[src/rtl/onehot_strobe_decoder_pkg.sv]
// Shared definitions for the one-hot strobe decoder: state encoding,
// counter width and the binary-to-one-hot helper.
package onehot_strobe_decoder_pkg;

   localparam int CNT_W = 8;

   typedef enum logic [1:0] {
      IDLE = 2'd0,
      HOLD = 2'd1,
      GAP  = 2'd2
   } state_t;

   // Decode for the default 3-bit code; also used by encoder checkers.
   function automatic logic [7:0] onehot(input logic [2:0] code);
      onehot = 8'd1 << code;
   endfunction

endpackage

[src/rtl/onehot_strobe_decoder_strobe_timer.sv]
// Loadable down-counter with a zero flag; paces the HOLD and GAP phases.
module strobe_timer
   import onehot_strobe_decoder_pkg::*;
#(
   parameter int W = CNT_W
) (
   input  logic         clk,
   input  logic         rst_n,
   input  logic         load,
   input  logic [W-1:0] load_val,
   input  logic         dec,
   output logic         zero
);

   logic [W-1:0] cnt;

   always_ff @(posedge clk) begin
      if (!rst_n)
         cnt <= '0;
      else if (load)
         cnt <= load_val;
      else if (dec && cnt != '0)
         cnt <= cnt - 1'b1;
   end

   assign zero = (cnt == '0);

endmodule

[src/rtl/onehot_strobe_decoder.sv]
// Accepts a binary code and strobes the matching one-hot line for a fixed
// width, then holds all lines low for a gap. ONEHOT_DEC_PARITY_EN adds parity.
module onehot_strobe_decoder
   import onehot_strobe_decoder_pkg::*;
#(
   parameter int N           = 3,
   parameter int HOLD_CYCLES = 4,
   parameter int GAP_CYCLES  = 1
) (
   input  logic              clk,
   input  logic              rst_n,
   input  logic              in_valid,
   input  logic [N-1:0]      in_code,
`ifdef ONEHOT_DEC_PARITY_EN
   input  logic              in_par,
   output logic              par_err,
`endif
   output logic              in_ready,
   output logic [2**N-1:0]   y,
   output logic              busy,
   output logic              done
);

   localparam int W = 2**N;
   localparam logic [CNT_W-1:0] HOLD_LD = CNT_W'(HOLD_CYCLES - 1);
   localparam logic [CNT_W-1:0] GAP_LD  = (GAP_CYCLES > 0) ? CNT_W'(GAP_CYCLES - 1) : '0;

   state_t       state, state_d;
   logic [W-1:0] y_d;
   logic         hold_load, hold_dec, hold_zero;
   logic         gap_load, gap_dec, gap_zero;

`ifdef ONEHOT_DEC_PARITY_EN
   logic code_ok, par_err_d;
   assign code_ok = ~^{in_code, in_par};
`endif

   strobe_timer #(.W(CNT_W)) u_hold_timer (
      .clk      (clk),
      .rst_n    (rst_n),
      .load     (hold_load),
      .load_val (HOLD_LD),
      .dec      (hold_dec),
      .zero     (hold_zero)
   );

   strobe_timer #(.W(CNT_W)) u_gap_timer (
      .clk      (clk),
      .rst_n    (rst_n),
      .load     (gap_load),
      .load_val (GAP_LD),
      .dec      (gap_dec),
      .zero     (gap_zero)
   );

   always_comb begin
      state_d   = state;
      y_d       = y;
      hold_load = 1'b0;
      hold_dec  = 1'b0;
      gap_load  = 1'b0;
      gap_dec   = 1'b0;
      in_ready  = 1'b0;
      done      = 1'b0;
`ifdef ONEHOT_DEC_PARITY_EN
      par_err_d = 1'b0;
`endif
      case (state)
         IDLE: begin
            in_ready = 1'b1;
            if (in_valid) begin
`ifdef ONEHOT_DEC_PARITY_EN
               // Bad parity consumes the code without decoding it.
               if (!code_ok)
                  par_err_d = 1'b1;
               else
`endif
               begin
                  y_d       = W'(1) << in_code;
                  hold_load = 1'b1;
                  state_d   = HOLD;
               end
            end
         end
         HOLD: begin
            if (hold_zero) begin
               done = 1'b1;
               y_d  = '0;
               if (GAP_CYCLES > 0) begin
                  gap_load = 1'b1;
                  state_d  = GAP;
               end else begin
                  state_d = IDLE;
               end
            end else begin
               hold_dec = 1'b1;
            end
         end
         GAP: begin
            if (gap_zero)
               state_d = IDLE;
            else
               gap_dec = 1'b1;
         end
         default: begin
            state_d = IDLE;
            y_d     = '0;
         end
      endcase
   end

   always_ff @(posedge clk) begin
      if (!rst_n) begin
         state <= IDLE;
         y     <= '0;
      end else begin
         state <= state_d;
         y     <= y_d;
      end
   end

`ifdef ONEHOT_DEC_PARITY_EN
   always_ff @(posedge clk) begin
      if (!rst_n)
         par_err <= 1'b0;
      else
         par_err <= par_err_d;
   end
`endif

   assign busy = (state != IDLE);

endmodule

[config.mk]
export PLATFORM = asap7
export DESIGN_NAME = onehot_strobe_decoder
export DESIGN_NICKNAME = d
export VERILOG_FILES = /design/src/rtl/onehot_strobe_decoder_pkg.sv /design/src/rtl/onehot_strobe_decoder_strobe_timer.sv /design/src/rtl/onehot_strobe_decoder.sv
export SDC_FILE = /design/constraint.sdc
export NUM_CORES = 1
export LEC_CHECK = 0
export BUFFER_PORTS_ARGS = -buffer_cell BUFx2_ASAP7_75t_R
export CORE_MARGIN = 1.2
export CORE_UTILIZATION = 60
export CORNER = BC
export CTS_BUF_LIST = BUFx8_ASAP7_75t_R
export DETAILED_ROUTE_END_ITERATION = 16
export PLACE_DENSITY = 0.94
export SLEW_MARGIN = 10
export SYNTH_ARGS = -nofsm -noshare
export SYNTH_HDL_FRONTEND = slang
export SYNTH_SLANG_ARGS = --single-unit
[constraint.sdc]
# times in ps, capacitances in fF
create_clock -name clk -period 350 [get_ports clk]
set_input_delay 70 -clock clk [delete_from_list [all_inputs] [get_ports clk]]
set_output_delay 70 -clock clk [all_outputs]
set_load 0.5 [all_outputs]
[asap7_excerpts/config.mk]
# From asap7/config.mk (excerpt)
# The design's config.mk overrides what is set with ?=.
export DONT_USE_CELLS          = *x1p*_ASAP7* *xp*_ASAP7*
export DONT_USE_CELLS          += SDF* ICG*
export IO_PLACER_H             ?= M4
export IO_PLACER_V             ?= M5
export PLACE_DENSITY ?= 0.60
export MIN_ROUTING_LAYER       ?= M2
export MIN_CLK_ROUTING_LAYER   ?= M4
export MAX_ROUTING_LAYER       ?= M7
[asap7_excerpts/tech.lef]
# From asap7/lef/asap7_tech_1x_201209.lef (excerpt)
LAYER M2
  TYPE ROUTING ;
  DIRECTION HORIZONTAL ;
  WIDTH 0.018 ;
  PITCH 0.045 0.036 ;
END M2
LAYER M3
  TYPE ROUTING ;
  DIRECTION VERTICAL ;
  PITCH 0.036 ;
  WIDTH 0.018 ;
END M3
LAYER M4
  TYPE ROUTING ;
  DIRECTION HORIZONTAL ;
  PITCH 0.048 ;
  WIDTH 0.024 ;
END M4
LAYER M5
  TYPE ROUTING ;
  DIRECTION VERTICAL ;
  PITCH 0.048 ;
  WIDTH 0.024 ;
END M5
LAYER M6
  TYPE ROUTING ;
  DIRECTION HORIZONTAL ;
  PITCH 0.064 ;
  WIDTH 0.032 ;
END M6
LAYER M7
  TYPE ROUTING ;
  DIRECTION VERTICAL ;
  PITCH 0.064 ;
  WIDTH 0.032 ;
  TYPE ROUTING ;
  DIRECTION VERTICAL ;
END M7
# From asap7/lef/asap7sc7p5t_28_R_1x_220121a.lef (excerpt)
SITE asap7sc7p5t
  CLASS CORE ;
  SIZE 0.054 BY 0.270 ;
END asap7sc7p5t
[asap7_excerpts/setRC.tcl]
# From asap7/setRC.tcl (excerpt)
# kohm/um and fF/um, for estimates until the routed wires are extracted.
set_layer_rc -layer M2 -resistance 4.62311E-02 -capacitance 1.84542E-01
set_layer_rc -layer M3 -resistance 3.63251E-02 -capacitance 1.53955E-01
set_layer_rc -layer M4 -resistance 2.03083E-02 -capacitance 1.89434E-01
set_layer_rc -layer M5 -resistance 1.93005E-02 -capacitance 1.71593E-01
set_layer_rc -layer M6 -resistance 1.18619E-02 -capacitance 1.76146E-01
set_layer_rc -layer M7 -resistance 1.25311E-02 -capacitance 1.47030E-01
set_wire_rc -signal -resistance 3.23151E-02 -capacitance 1.73323E-01
set_wire_rc -clock -resistance 5.13971E-02 -capacitance 1.44549E-01
[asap7_excerpts/cells.lib]
/* Parts of the Liberty data used for synthesis and timing (excerpt, values as in the source).
   Cells: for some kinds of gate, the type with the most instances after synthesis (run 1). Some
   cells of the worst setup path after layout (run 1) are included. Some of that path's arcs have
   their delay table, in full. The other tables are samples, cut to their first index points. Units
   and nominal conditions, the same in each file, are given once. Other cells, attributes and tables
   are omitted. */
/* asap7/lib/NLDM/asap7sc7p5t_AO_RVT_FF_nldm_211120.lib.gz */
library (asap7sc7p5t_AO_RVT_FF_nldm_211120) {
  delay_model : table_lookup;
  capacitive_load_unit (1,ff);
  leakage_power_unit : "1pW";
  time_unit : "1ps";
  voltage_unit : "1V";
  nom_temperature : 0;
  nom_voltage : 0.77;
  operating_conditions (PVT_0P77V_0C) {
    process : 1;
    temperature : 0;
    voltage : 0.77;
  }
  cell (AOI21x1_ASAP7_75t_R) {
    area : 0.11664;
    leakage_power () {
      value : 80.7926;
    }
    pin (Y) {
      direction : output;
      function : "(!A1 * !B) + (!A2 * !B)";
    }
    pin (A1) {
      direction : input;
      capacitance : 1.23979;
    }
    pin (A2) {
      direction : input;
      capacitance : 1.08977;
    }
    pin (B) {
      direction : input;
      capacitance : 1.24162;
    }
  }
}
/* asap7/lib/NLDM/asap7sc7p5t_INVBUF_RVT_FF_nldm_220122.lib.gz */
library (asap7sc7p5t_INVBUF_RVT_FF_nldm_211120) {
  lu_table_template (delay_template_7x7_x1) {
    variable_1 : input_net_transition;
    variable_2 : total_output_net_capacitance;
  }
  cell (BUFx2_ASAP7_75t_R) {
    area : 0.0729;
    pin (Y) {
      direction : output;
      function : "A";
      timing () {
        related_pin : "A";
        timing_sense : positive_unate;
        timing_type : combinational;
        cell_rise (delay_template_7x7_x1) {
          index_1 ("5, 10, 20, 40, 80, 160, 320");
          index_2 ("1.44, 2.88, 5.76, 11.52, 23.04, 46.08, 92.16");
          values ( \
            "12.833, 15.1458, 19.2469, 27.0069, 42.2618, 72.6543, 133.354", \
            "14.375, 16.6819, 20.7855, 28.5441, 43.7948, 74.1835, 134.892", \
            "17.1077, 19.4002, 23.4934, 31.2509, 46.5124, 76.8973, 137.61", \
            "20.8177, 23.184, 27.2907, 35.1222, 50.3904, 80.7705, 141.482", \
            "25.6039, 28.1015, 32.3042, 40.0777, 55.4388, 85.8452, 146.558", \
            "31.6728, 34.398, 38.8072, 46.5747, 61.8341, 92.0182, 152.527", \
            "38.4882, 41.6179, 46.4592, 54.3858, 69.8277, 100.137, 160.306" \
          );
        }
      }
    }
    pin (A) {
      direction : input;
      capacitance : 0.577042;
    }
  }
  cell (INVx1_ASAP7_75t_R) {
    area : 0.04374;
    leakage_power () {
      value : 32.6162;
    }
    pin (Y) {
      direction : output;
      function : "!A";
    }
    pin (A) {
      direction : input;
      capacitance : 0.683716;
    }
  }
}
/* asap7/lib/NLDM/asap7sc7p5t_OA_RVT_FF_nldm_211120.lib.gz */
library (asap7sc7p5t_OA_RVT_FF_nldm_211120) {
  cell (OA21x2_ASAP7_75t_R) {
    area : 0.10206;
    leakage_power () {
      value : 118.393;
    }
    pin (Y) {
      direction : output;
      function : "(A1 * B) + (A2 * B)";
    }
    pin (A1) {
      direction : input;
      capacitance : 0.618357;
    }
    pin (A2) {
      direction : input;
      capacitance : 0.64849;
    }
    pin (B) {
      direction : input;
      capacitance : 0.636321;
    }
  }
}
/* asap7/lib/NLDM/asap7sc7p5t_SIMPLE_RVT_FF_nldm_211120.lib.gz */
library (asap7sc7p5t_SIMPLE_RVT_FF_nldm_250407) {
  lu_table_template (delay_template_7x7) {
    variable_1 : input_net_transition;
    variable_2 : total_output_net_capacitance;
  }
  cell (AND3x1_ASAP7_75t_R) {
    area : 0.08748;
    cell_leakage_power : 64.4823;
    leakage_power () {
      value : 64.4823;
    }
    pin (Y) {
      direction : output;
      function : "(A * B * C)";
    }
    pin (A) {
      direction : input;
      capacitance : 0.653322;
    }
    pin (B) {
      direction : input;
      capacitance : 0.612447;
    }
    pin (C) {
      direction : input;
      capacitance : 0.645417;
    }
  }
  cell (AND5x2_ASAP7_75t_R) {
    area : 0.2916;
    pin (Y) {
      direction : output;
      function : "(A * B * C * D * E)";
      timing () {
        related_pin : "C";
        timing_sense : positive_unate;
        timing_type : combinational;
        cell_rise (delay_template_7x7) {
          index_1 ("5, 10, 20, 40, 80, 160, 320");
          index_2 ("5.76, 11.52, 23.04, 46.08, 92.16, 184.32, 368.64");
          values ( \
            "34.4806, 43.5791, 59.7537, 90.4717, 151.283, 272.736, 515.568", \
            "35.4677, 44.536, 60.7113, 91.4554, 152.268, 273.749, 516.56", \
            "37.1542, 46.2272, 62.4061, 93.153, 153.97, 275.426, 518.256", \
            "39.9839, 49.1504, 65.3642, 96.1406, 156.937, 278.432, 521.236", \
            "43.9244, 53.265, 69.7512, 100.679, 161.514, 283.003, 525.853", \
            "49.1609, 58.61, 75.1401, 106.259, 167.438, 288.902, 531.769", \
            "55.1589, 64.9451, 81.7154, 112.847, 174.01, 295.934, 538.833" \
          );
        }
      }
    }
    pin (A) {
      direction : input;
      capacitance : 1.08663;
    }
    pin (B) {
      direction : input;
      capacitance : 1.0386;
    }
    pin (C) {
      direction : input;
      capacitance : 1.07039;
    }
    pin (D) {
      direction : input;
      capacitance : 1.03709;
    }
    pin (E) {
      direction : input;
      capacitance : 1.02537;
    }
  }
}
/* asap7/lib/NLDM/asap7sc7p5t_SEQ_RVT_FF_nldm_220123.lib */
library (asap7sc7p5t_SEQ_RVT_FF_nldm_220123) {
  lu_table_template (delay_template_7x7) {
    variable_1 : input_net_transition;
    variable_2 : total_output_net_capacitance;
  }
  power_lut_template (passive_power_template_7x1) {
    variable_1 : input_transition_time;
  }
  cell (DFFHQNx1_ASAP7_75t_R) {
    area : 0.2916;
    leakage_power () {
      value : 150.698;
    }
    pin (QN) {
      direction : output;
      function : "IQN";
      timing () {
        related_pin : "CLK";
        timing_sense : non_unate;
        timing_type : rising_edge;
        cell_rise (delay_template_7x7) {
          index_1 ("5, 10, 20, 40, 80, 160, 320");
          index_2 ("0.72, 1.44, 2.88, 5.76, 11.52, 23.04, 46.08");
          values ( \
            "33.7549, 37.0862, 42.5329, 51.6495, 67.6078, 98.0141, 158.312", \
            "35.3278, 38.6193, 44.0722, 53.2093, 69.1807, 99.5755, 159.863", \
            "37.8917, 41.225, 46.6707, 55.7888, 71.7458, 102.15, 162.447", \
            "41.5975, 44.9369, 50.3807, 59.4977, 75.4545, 105.863, 166.15", \
            "46.4214, 49.7606, 55.2055, 64.3239, 80.2705, 110.691, 170.977", \
            "52.6827, 56.0193, 61.4665, 70.5944, 86.5556, 116.977, 177.287", \
            "60.1412, 63.481, 68.9239, 78.0464, 94.0076, 124.42, 184.711" \
          );
        }
      }
    }
    pin (CLK) {
      direction : input;
      capacitance : 0.52201;
      internal_power () {
        when : "(!D * !QN)";
        fall_power (passive_power_template_7x1) {
          index_1 ("5, 10");
          values ( \
            "0.729938, 0.724046" \
          );
        }
      }
    }
    pin (D) {
      direction : input;
      capacitance : 0.62135;
    }
    ff (IQN,IQNN) {
      clocked_on : "CLK";
      next_state : "!D";
    }
  }
}
# Word-level counts from Yosys, hierarchy flattened
# Index checks and enable logic that the tools add are counted.
# op_classes
eq_ne,5
muxes,18
add_sub_neg,2
bitwise,2
n_shift,1
reduce_logical,13
# ops
cell,count
$pmux W8 S3,1
$logic_not A8 Y1,2
$mux W8,2
$reduce_bool A8 Y1,2
$sub A8 B1 Y8 const B,2
$mux W2,5
$mux W1,9
$shl A1 B3 Y8 const A,1
$ne A2 B2 Y1 const B,3
$pmux W2 S3,1
$reduce_and A3 Y1,2
$reduce_bool A2 Y1,2
$reduce_or A2 Y1,2
$eq A2 B1 Y1 const B,1
$eq A2 B2 Y1 const B,1
$logic_and A1 B1 Y1,2
$logic_not A2 Y1,1
$not A1 Y1,2
# totals
reg_bits,26
inputBits,6
elab_cells,46
out_inout_bits,11

# Logic depth before layout (Yosys ltp)
# Gate-level depths: netlist (run 1).
# depth
depth_word,6
ltp_mapped,6
depth_no_buf,4

# Modules after synthesis
# Synthesis (run 1) repeated with hierarchy kept, for this count alone.
# unflattened
cells_unflattened,201
area_unflattened_um2,25.150
# by_module_without_submodules
mod,seq_area_each_um2,cells_per_inst,n_inst,area_each_um2
strobe_timer,2.333,67,2,8.675
onehot_strobe_decoder,2.916,67,1,7.800

# Worst setup path after synthesis (run 1)
# No wires, ideal clock.
# synth_path
path_type,reg2out
startpoint,register u_hold_timer.cnt[6]
endpoint,output done
setup_slack_ps,164.2
stages_incl_launch_ff,3
arrival_time_ps,115.8
n_path_buf,0
required_ps,280.0
cell_sequence,DFFHQNx1 -> AND5x2 -> AND4x2
# synth_via
elab_chain_len,3
# synth_rtl
item,line,text
from (decl),onehot_strobe_decoder_strobe_timer.sv:15,logic [W-1:0] cnt;
from (signal assigned),onehot_strobe_decoder_strobe_timer.sv:21,cnt <= load_val;
from (signal assigned),onehot_strobe_decoder_strobe_timer.sv:23,cnt <= cnt - 1'b1;
$logic_not A8 Y1,onehot_strobe_decoder_strobe_timer.sv:26,assign zero = (cnt == '0);
$mux W1,onehot_strobe_decoder.sv:86,if (hold_zero) begin
$mux W1,onehot_strobe_decoder.sv:68,case (state)
to (decl),onehot_strobe_decoder.sv:21,output logic done
# No other way between the ends.

# Worst setup path after layout (run 1)
# layout_path
startpoint,register u_hold_timer.cnt[5]
endpoint,output done
# The elaborated chain is that of the path after synthesis.

# The excerpt's cells in the synthesized netlist (run 1)
# synth_cell_usage
cell_type,count,total_area_um2
DFFHQNx1,26,7.582
INVx1,19,0.831
AOI21x1,14,1.633
AND3x1,14,1.225
OA21x2,12,1.225
BUFx2,5,0.364
AND5x2,2,0.583
types not in the excerpt (20),56,6.196
total,148,19.639

# Cell delays on the worst setup path of the routed design (run 1)
# Extracted parasitics: loads include the wires, and delays are computed at the effective capacitance, not at the whole load.
# layout_launch
path_type,reg2out
launch_clock_arrival_ps,34.5
# layout_arcs
cell_type,arc,edges,input_wire_delay_ps,input_transition_ps,fanout,output_load_fF,cell_delay_ps,out_arrival_ps
DFFHQNx1,CLK -> QN,rise -> rise,0.0,13.2,6,6.84,56.8,91.3
AND5x2,C -> Y,rise -> rise,0.3,49.5,5,3.93,37.9,129.5
AND4x2,D -> Y,rise -> rise,0.4,20.1,3,3.76,32.6,162.6
BUFx2,A -> Y,rise -> rise,0.4,20.3,1,0.64,15.9,178.9
# layout_path_end
arrival_time_ps,179.0
required_ps,280.0
setup_slack_ps,101.0

==> results.cfg, run 1 <==
[finish]
seqCellArea_sq_um = 7.58
synthToLayoutAreaGrowth_pct = 12.3
nets = 167
final_core_util = 0.720
fill_cells = 145
post_route_cells_drive_above_1_share = 0.338
num_antenna_cells = 0
multiInputGateArea_sq_um = 10.5
fin_area_sq_um = 22.0
fin_cells = 200

[clock_tree]
post_cts_resized = 0
path_clk_slew_ps = 13
cts_max_path_buffers = 2
clk_latency_ps = 35
cts_tree = done
cts_buffers = 3
cts_setup_buffers = 0
htreeDepth = 1
clock-root-buffer = BUFx8
clkSinkCount = 26
ctsHoldBuffers = 0

[grt]
grt_max_degree = 16
grt_overflow = 0
grt.total_usage = 0.0574
grt_most_used_layer = M2
grt_pass1_vias = 1241
use_m3 = 0.121
grt_use_m2 = 0.126
grt_pass1_wl_um = 515
grtUsagem4 = 0.0129

[timing]
max_freq_mhz = 4020
slew_violations = 0
period_needed_ps = 249
max_slew_margin = 0.723
layout_setup_ws_ps = 101
finalSetupViolCount = 0
finalClockSkew_ps = 1.40
tns_ps = 0
hold_violations = 0
rsz0062_at_grt = false
worstMarginPinSlew_ps = 88.6
finalCritPeriodShare = 0.711

[worst_setup_path]
worstPathMaxFanout = 6
cp_slowest_cell = DFFHQNx1
arrival_ps = 179
r2r-start = state[0]$_SDFFE_PN0P_
worstSetupEndpointType = output pin
slowest_delay_ps = 57
path_cells = AND5x2 -> AND4x2 -> BUFx2
path_class = reg2out
critPathLaunch = u_hold_timer.cnt[5]$_SDFFE_PP0P_
cp-start-kind = flip-flop
required_ps = 280

[pwr]
power.density_nw_per_um2 = 11200
vdd_drop_max_v = 0.00786
p_leak_nw = 13.6

[synth]
synthAdderAreaFrac = 0
synth-compound-area-share = 0.221
synth_comb_area_leader = simple AND/OR/NAND/NOR gates
synth_xor_area_frac = 0.0327
yosys.area_share.simple = 0.283
syn-num-nets = 154
syn_area_per_cell_sq_um = 0.133
seq_area_frac_synth = 0.386
netlist_area_sq_um = 19.6
yosys_warnings = 1
syn_inst = 148
synth_top_cell_by_area = DFFHQNx1
synth_cell_type_count = 27
synth_area_leaders = DFFHQNx1 (39%), AOI21x1 (8.3%), AND3x1 (6.2%), OA21x2 (6.2%), INVx1 (4.2%)
synth_top_area_frac = 0.386
ys_ff_latch = 26

[floorplanning]
coreArea_sq_um = 30.6
die_width_um = 8.12
die_h_um = 8.12
start_util = 0.641
rows = 20
io_pins = 17
dieArea_sq_um = 66.0

[routing]
via_per_inst = 6.66
antenna_left = 0
route.detailed.drc = 0
wl_um = 304
first_pass_iters = 2
via_count = 1332
drtIter0Drc = 19
wl_per_cell_um = 1.52

[place]
place_hpwl_um = 235
gp_congestion = 0.454
dp_slack_ps = 140
post-place-cells = 196
io_buffers = 16
dpl_cell_area_sq_um = 21.3

[worst_hold_path]
min_from = u_gap_timer.cnt[7]$_SDFFE_PP0P_
hold_path.class = reg2reg

[status]
status = finished clean

[flow_run]
maxCapViolations = 0
[cells in the final DEF (no fill, tap or decap), types with 3 or more instances in the layout]
master and n:
AND4x1 4, AND3x1 14, OA21x2 12, AND4x2 3, NAND2x1 3, INVx1 19, XNOR2x2 4, DFFHQNx1 26
AND2x2 7, OR4x1 7, OA211x2 3, AO21x1 6, BUFx2 16, AOI21x1 14, NAND3x1 3, BUFx8 4
[metal layers]
layer | share of wire | wire, um
M7 | 0 | 0
M6 | 0 | 0
M5 | 0.026 | 8
M4 | 0.056 | 17
M3 | 0.50 | 153
M2 | 0.41 | 125
[cells by family after synthesis]
| family | Yosys count |
|---|---|
| compound gates | 39 |
| buf+inv | 28 |
| xor+xnor | 4 |
| flops | 26 |
| simple gates | 51 |
[cells in the mapped netlist]
| master | instances |
|---|---|
| AND2x2 | 7 |
| AND2x4 | 1 |
| AND3x1 | 14 |
| AND4x1 | 4 |
| AND4x2 | 3 |
| AND5x1 | 1 |
| AND5x2 | 2 |
| AO21x1 | 6 |
| AO221x1 | 1 |
| AOI211x1 | 2 |
| AOI21x1 | 14 |
| BUFx2 | 5 |
| BUFx3 | 3 |
| DFFHQNx1 | 26 |
| INVx1 | 19 |
| INVx2 | 1 |
| NAND2x1 | 3 |
| NAND3x1 | 3 |
| NOR2x1 | 2 |
| NOR2x2 | 1 |
| NOR3x1 | 1 |
| OA211x2 | 3 |
| OA21x2 | 12 |
| OAI21x1 | 1 |
| OR3x1 | 2 |
| OR4x1 | 7 |
| XNOR2x2 | 4 |
[power breakdown]
group | internal (mW) | switching (mW)
Combinational | 0.0167 | 0.0213
Clock | 0.0518 | 0.0347
Sequential | 0.117 | 0.00625
[area by class of cell]
class                           instances  share of cell area
Clock buffer                            4              0.0317
Timing Repair Buffer                   16              0.0529
Multi-Input combinational cell         94               0.478
Inverter                               20              0.0403
Tap cell                               40              0.0529
Sequential cell                        26               0.344
[worst paths after layout]
path	to	slack, ps	cells after the start
worst max-delay path	done	101	3
worst min-delay path	u_gap_timer.cnt[7]$_SDFFE_PP0P_	44	2
worst max register to register	y[4]$_SDFFE_PN0P_	147	4
worst min register to register	u_gap_timer.cnt[7]$_SDFFE_PP0P_	44	2
[flip-flops by register name (all words and copies together) (netlist names)]
register and flops:
y 8, u_gap_timer.cnt 8, u_hold_timer.cnt 8, state 2
[through the flow]
stage	hold WS, ps	power [mW]
global route	45.2	0.253
global placement	42.6	0.164
detailed placement	43.1	0.164
floorplan	41.5	0.159
finish	44.0	0.248
CTS	43.8	0.248
[critical path: cells and delay by family (launching register included)]
kind | cells | cell delay, ps
AND/OR/NAND/NOR | 2 | 71
flip-flops | 1 | 57
buffers and inverters | 1 | 16
(Power assumes the default switching activity.)
==> run 2, diff against run 1 <==
- clock period: 350 -> 252 ps (I/O delays scaled with it)
==> run 2 against run 1 <==
  * Worst hold slack got worse by 6.9 ps
  * First-iteration DRC count grew 79%
  * Via count grew 1.4%
  * Critical path depth stayed put
  * Non-clock buffer count unchanged
  * Sequential power up 39%
  * Routed wire length rose by 6.3%
  * Count of clock-buffer cells in the layout is 1 lower
  * Highest routed layer unchanged
==> results.cfg, run 2 (synthesis results as in run 1) <==
[routing]
antenna_left = 0
wl_m3_um = 161
via_per_inst = 6.75
first_pass_iters = 2
m2Wirelength_um = 130
wl_um = 323
via_count = 1350
routed-wl-m4_um = 20
drtIter0Drc = 34
wl_per_cell_um = 1.62
route.detailed.drc = 0

[timing]
rsz0062_at_grt = false
slew_violations = 0
finalSetupViolCount = 0
worstMarginPinSlew_ps = 96.1
finalClockSkew_ps = 2.13
hold_violations = 0
layout_setup_ws_ps = 21.0
max_freq_mhz = 4330
period_needed_ps = 231
finalCritPeriodShare = 0.917
max_slew_margin = 0.700
tns_ps = 0

[finish]
top_regs = u_gap_timer.cnt: 8 flops, u_hold_timer.cnt: 8 flops, y: 8 flops
final_cell_mix = DFFHQNx1 (26), INVx1 (19), BUFx2 (16), AND3x1 (14), AOI21x1 (14)
post_route_cells_drive_above_1_share = 0.338
fin_area_sq_um = 21.9
nets = 167
num_antenna_cells = 0
synthToLayoutAreaGrowth_pct = 11.7
layout_commonest_cell = DFFHQNx1

[floorplanning]
coreArea_sq_um = 30.6
rows = 20
dieArea_sq_um = 66.0
start_util = 0.641
die_width_um = 8.12
io_pins = 17
die_h_um = 8.12

[clock_tree]
cts_buffers = 3
htreeDepth = 1
clock-root-buffer = BUFx8
cts_tree = done
clk_latency_ps = 36
cts_max_path_buffers = 2
ctsHoldBuffers = 0
cts_setup_buffers = 0
post_cts_resized = 0
path_clk_slew_ps = 15
clkSinkCount = 26

[grt]
grt_pass1_vias = 1217
grt_max_degree = 16
grt.total_usage = 0.0618
grt_pass1_wl_um = 548
grt_overflow = 0

[pwr]
power.density_nw_per_um2 = 15100
p_leak_nw = 13.5
vdd_drop_max_v = 0.0103
p_total_mw = 0.331

[worst_setup_path]
required_ps = 202
path_cells = AND5x2 -> AND4x2 -> BUFx2
slowest_delay_ps = 57
arrival_ps = 181
path_class = reg2out
cp-start-kind = flip-flop
worstSetupEndpointType = output pin
cp_slowest_cell = DFFHQNx1
worstPathMaxFanout = 6

[place]
gp_congestion = 0.453
place_hpwl_um = 240
dpl_cell_area_sq_um = 21.3
io_buffers = 16
dp_slack_ps = 56.3

[flow_run]
maxCapViolations = 0

[worst_hold_path]
hold_path.class = in2reg

[status]
status = finished clean
## run 2: cell count changes in the layout (fill, tap and decap cells not counted), sizes merged
cell | previous run | this run
BUF | 20 | 19
INV | 20 | 21
## run 2: final cells by class
class / count / area, sq um
multi-input cells: 94 / 10.5
fillers: 157 / 8.68
flip-flops and latches: 26 / 7.58
repair buffers: 16 / 1.17
well taps: 40 / 1.17
inverters: 20 / 0.889
clock buffers: 3 / 0.525
clock inverters: 1 / 0.0729
## run 2: power by group
part           internal, mW  switching [mW]  leakage [nW]
registers             0.162         0.00858          4.27
logic                0.0232          0.0295          8.77
clock network        0.0564          0.0513         0.506
## run 2: worst paths after layout
path / from / to / slack [ps] / depth (start not counted)
min reg2reg: u_gap_timer.cnt[7]$_SDFFE_PP0P_ / u_gap_timer.cnt[7]$_SDFFE_PP0P_ / 44 / 2
max: u_hold_timer.cnt[5]$_SDFFE_PP0P_ / done / 21 / 3
max reg2reg: state[0]$_SDFFE_PN0P_ / y[0]$_SDFFE_PN0P_ / 53 / 4
min: rst_n / u_hold_timer.cnt[2]$_SDFFE_PP0P_ / 37 / 2
## run 2: routing by layer
layer,vias to the layer above,part of all wire,track usage
M4,11,0.062,0.0166
M6,0,0,0
M7,-,0,0
M1,542,-,-
M5,0,0.034,0.0214
M3,70,0.50,0.124
M2,727,0.40,0.137
## run 2: worst max-delay path, delay by kind of cell (launching register included)
kind                   cells  cell delay (ps)
buffers and inverters      1               16
DFF                        1               57
and+or+nand+nor            2               71
## run 2: through the flow
step | hold slack [ps] | utilization | cells
finish | 37.2 | 0.717 | 200
CTS | 37.0 | 0.717 | 200
detailed placement | 43.1 | 0.697 | 196
global placement | 42.7 | 0.697 | 196
global route | 37.4 | 0.717 | 200
floorplan | 41.5 | - | 148
==> run 3, diff against run 2 <==
- GPL_TIMING_DRIVEN: unset -> 0
- PLACE_DENSITY: 0.94 -> 0.83
==> run 3 against run 2 <==
  * Die area unchanged
  * Utilization is 2.4 points higher
  * First-iteration DRC count is 15% higher
  * Combinational power increased by 24%
  * Count of clock-buffer cells in the layout increased by 1
  * Critical path depth is the same
  * Worst hold slack better by 1.0 ps
  * Non-clock buffer count rose by 8
  * Register-to-register slack improved by 9.8 ps
  * Critical path type unchanged
==> results.cfg, run 3 (synthesis results as in run 1) <==
[status]
status = finished clean

[floorplanning]
start_util = 0.641
coreArea_sq_um = 30.6
die_width_um = 8.12
rows = 20
die_h_um = 8.12
dieArea_sq_um = 66.0
io_pins = 17

[timing]
worstMarginPinSlew_ps = 90.6
max_freq_mhz = 4450
tns_ps = 0
finalSetupViolCount = 0
slew_violations = 0
max_slew_margin = 0.717
finalCritPeriodShare = 0.892
finalClockSkew_ps = 1.60
period_needed_ps = 225
rsz0062_at_grt = false
hold_violations = 0

[place]
place_hpwl_um = 236
io_buffers = 16
gp_congestion = 0.454

[finish]
final_core_util = 0.740
fill_cells = 170
post_route_cells_drive_above_1_share = 0.369
top_regs = u_gap_timer.cnt: 8 flops, u_hold_timer.cnt: 8 flops, y: 8 flops
multiInputGateArea_sq_um = 10.5
seqCellArea_sq_um = 7.58
layout_commonest_cell = DFFHQNx1
num_antenna_cells = 0
final_cell_mix = DFFHQNx1 (26), BUFx2 (21), INVx1 (19), AND3x1 (14), AOI21x1 (14)
nets = 175
synthToLayoutAreaGrowth_pct = 15.4

[pwr]
p_total_mw = 0.349
p_leak_nw = 14.3
vdd_drop_max_v = 0.00943
power.density_nw_per_um2 = 15400

[clock_tree]
ctsHoldBuffers = 0
clkSinkCount = 26
path_clk_slew_ps = 13
clk_latency_ps = 35
cts_buffers = 3
cts_max_path_buffers = 2
cts_tree = done
post_cts_resized = 0
htreeDepth = 1
clock-root-buffer = BUFx8
cts_setup_buffers = 0

[worst_setup_path]
path_cells = AND5x2 -> AND4x2 -> BUFx2
cp-start-kind = flip-flop
worstPathMaxFanout = 5
rr_worst_depth = 4
required_ps = 202
cp_slowest_cell = DFFHQNx1
arrival_ps = 174
path_class = reg2out
worstSetupEndpointType = output pin
slowest_delay_ps = 52

[routing]
via_count = 1329
wl_per_cell_um = 1.49
first_pass_iters = 3
route.detailed.drc = 0
antenna_left = 0
via_per_inst = 6.39
drtIter0Drc = 39
wl_um = 310

[flow_run]
maxCapViolations = 0

[grt]
grt_max_degree = 15
grt_pass1_wl_um = 543
grt_overflow = 0
grt_pass1_vias = 1230
grt.total_usage = 0.0607

[worst_hold_path]
hold_path.class = in2reg
hold-path-cell-count = 3
-- run 3: routing by layer --
metal  wire (um)  vias to the layer above  share of wire  track usage
M7             0                        -              0            0
M6             0                        0              0            0
M3           149                       51           0.48        0.118
M2           133                      714           0.43        0.143
M1             -                      558              -            -
M4            22                        6          0.071       0.0191
M5             4                        0          0.013       0.0139
-- run 3: stage by stage --
stage	hold WS (ps)	instances	cell area [sq um]	setup slack, ps
floorplan	41.5	148	19.6	69.6
global placement	42.6	204	22.0	61.7
detailed placement	42.9	204	22.0	59.1
CTS	38.1	208	22.7	27.1
global route	37.3	208	22.7	22.0
finish	38.2	208	22.7	27.1
-- run 3: cell type report --
type / count / area share
tap: 40 / 0.0514
clock buffer: 4 / 0.0309
multi-input combinational: 94 / 0.465
sequential: 26 / 0.334
buffer: 8 / 0.0277
inverter: 20 / 0.0392
timing repair buffer: 16 / 0.0514
-- run 3: where the power goes --
| part | switching [mW] | internal (mW) |
|---|---|---|
| sequential | 0.00180 | 0.162 |
| clock | 0.0479 | 0.0720 |
| combinational | 0.0374 | 0.0279 |
| total | 0.0871 | 0.262 |
-- run 3: worst paths after layout --
kind | end | slack (ps) | from
setup / recovery | done | 27 | u_hold_timer.cnt[6]$_SDFFE_PP0P_
hold / removal | y[0]$_SDFFE_PN0P_ | 38 | in_code[2]
setup reg to reg | u_gap_timer.cnt[0]$_SDFFE_PP0P_ | 63 | u_gap_timer.cnt[0]$_SDFFE_PP0P_
hold reg to reg | u_gap_timer.cnt[7]$_SDFFE_PP0P_ | 44 | u_gap_timer.cnt[7]$_SDFFE_PP0P_
-- run 3: critical path: cells and delay by family, from the launching register on --
family        cells  cell delay (ps)
simple gates      2               71
flops             1               52
buf+inv           1               16
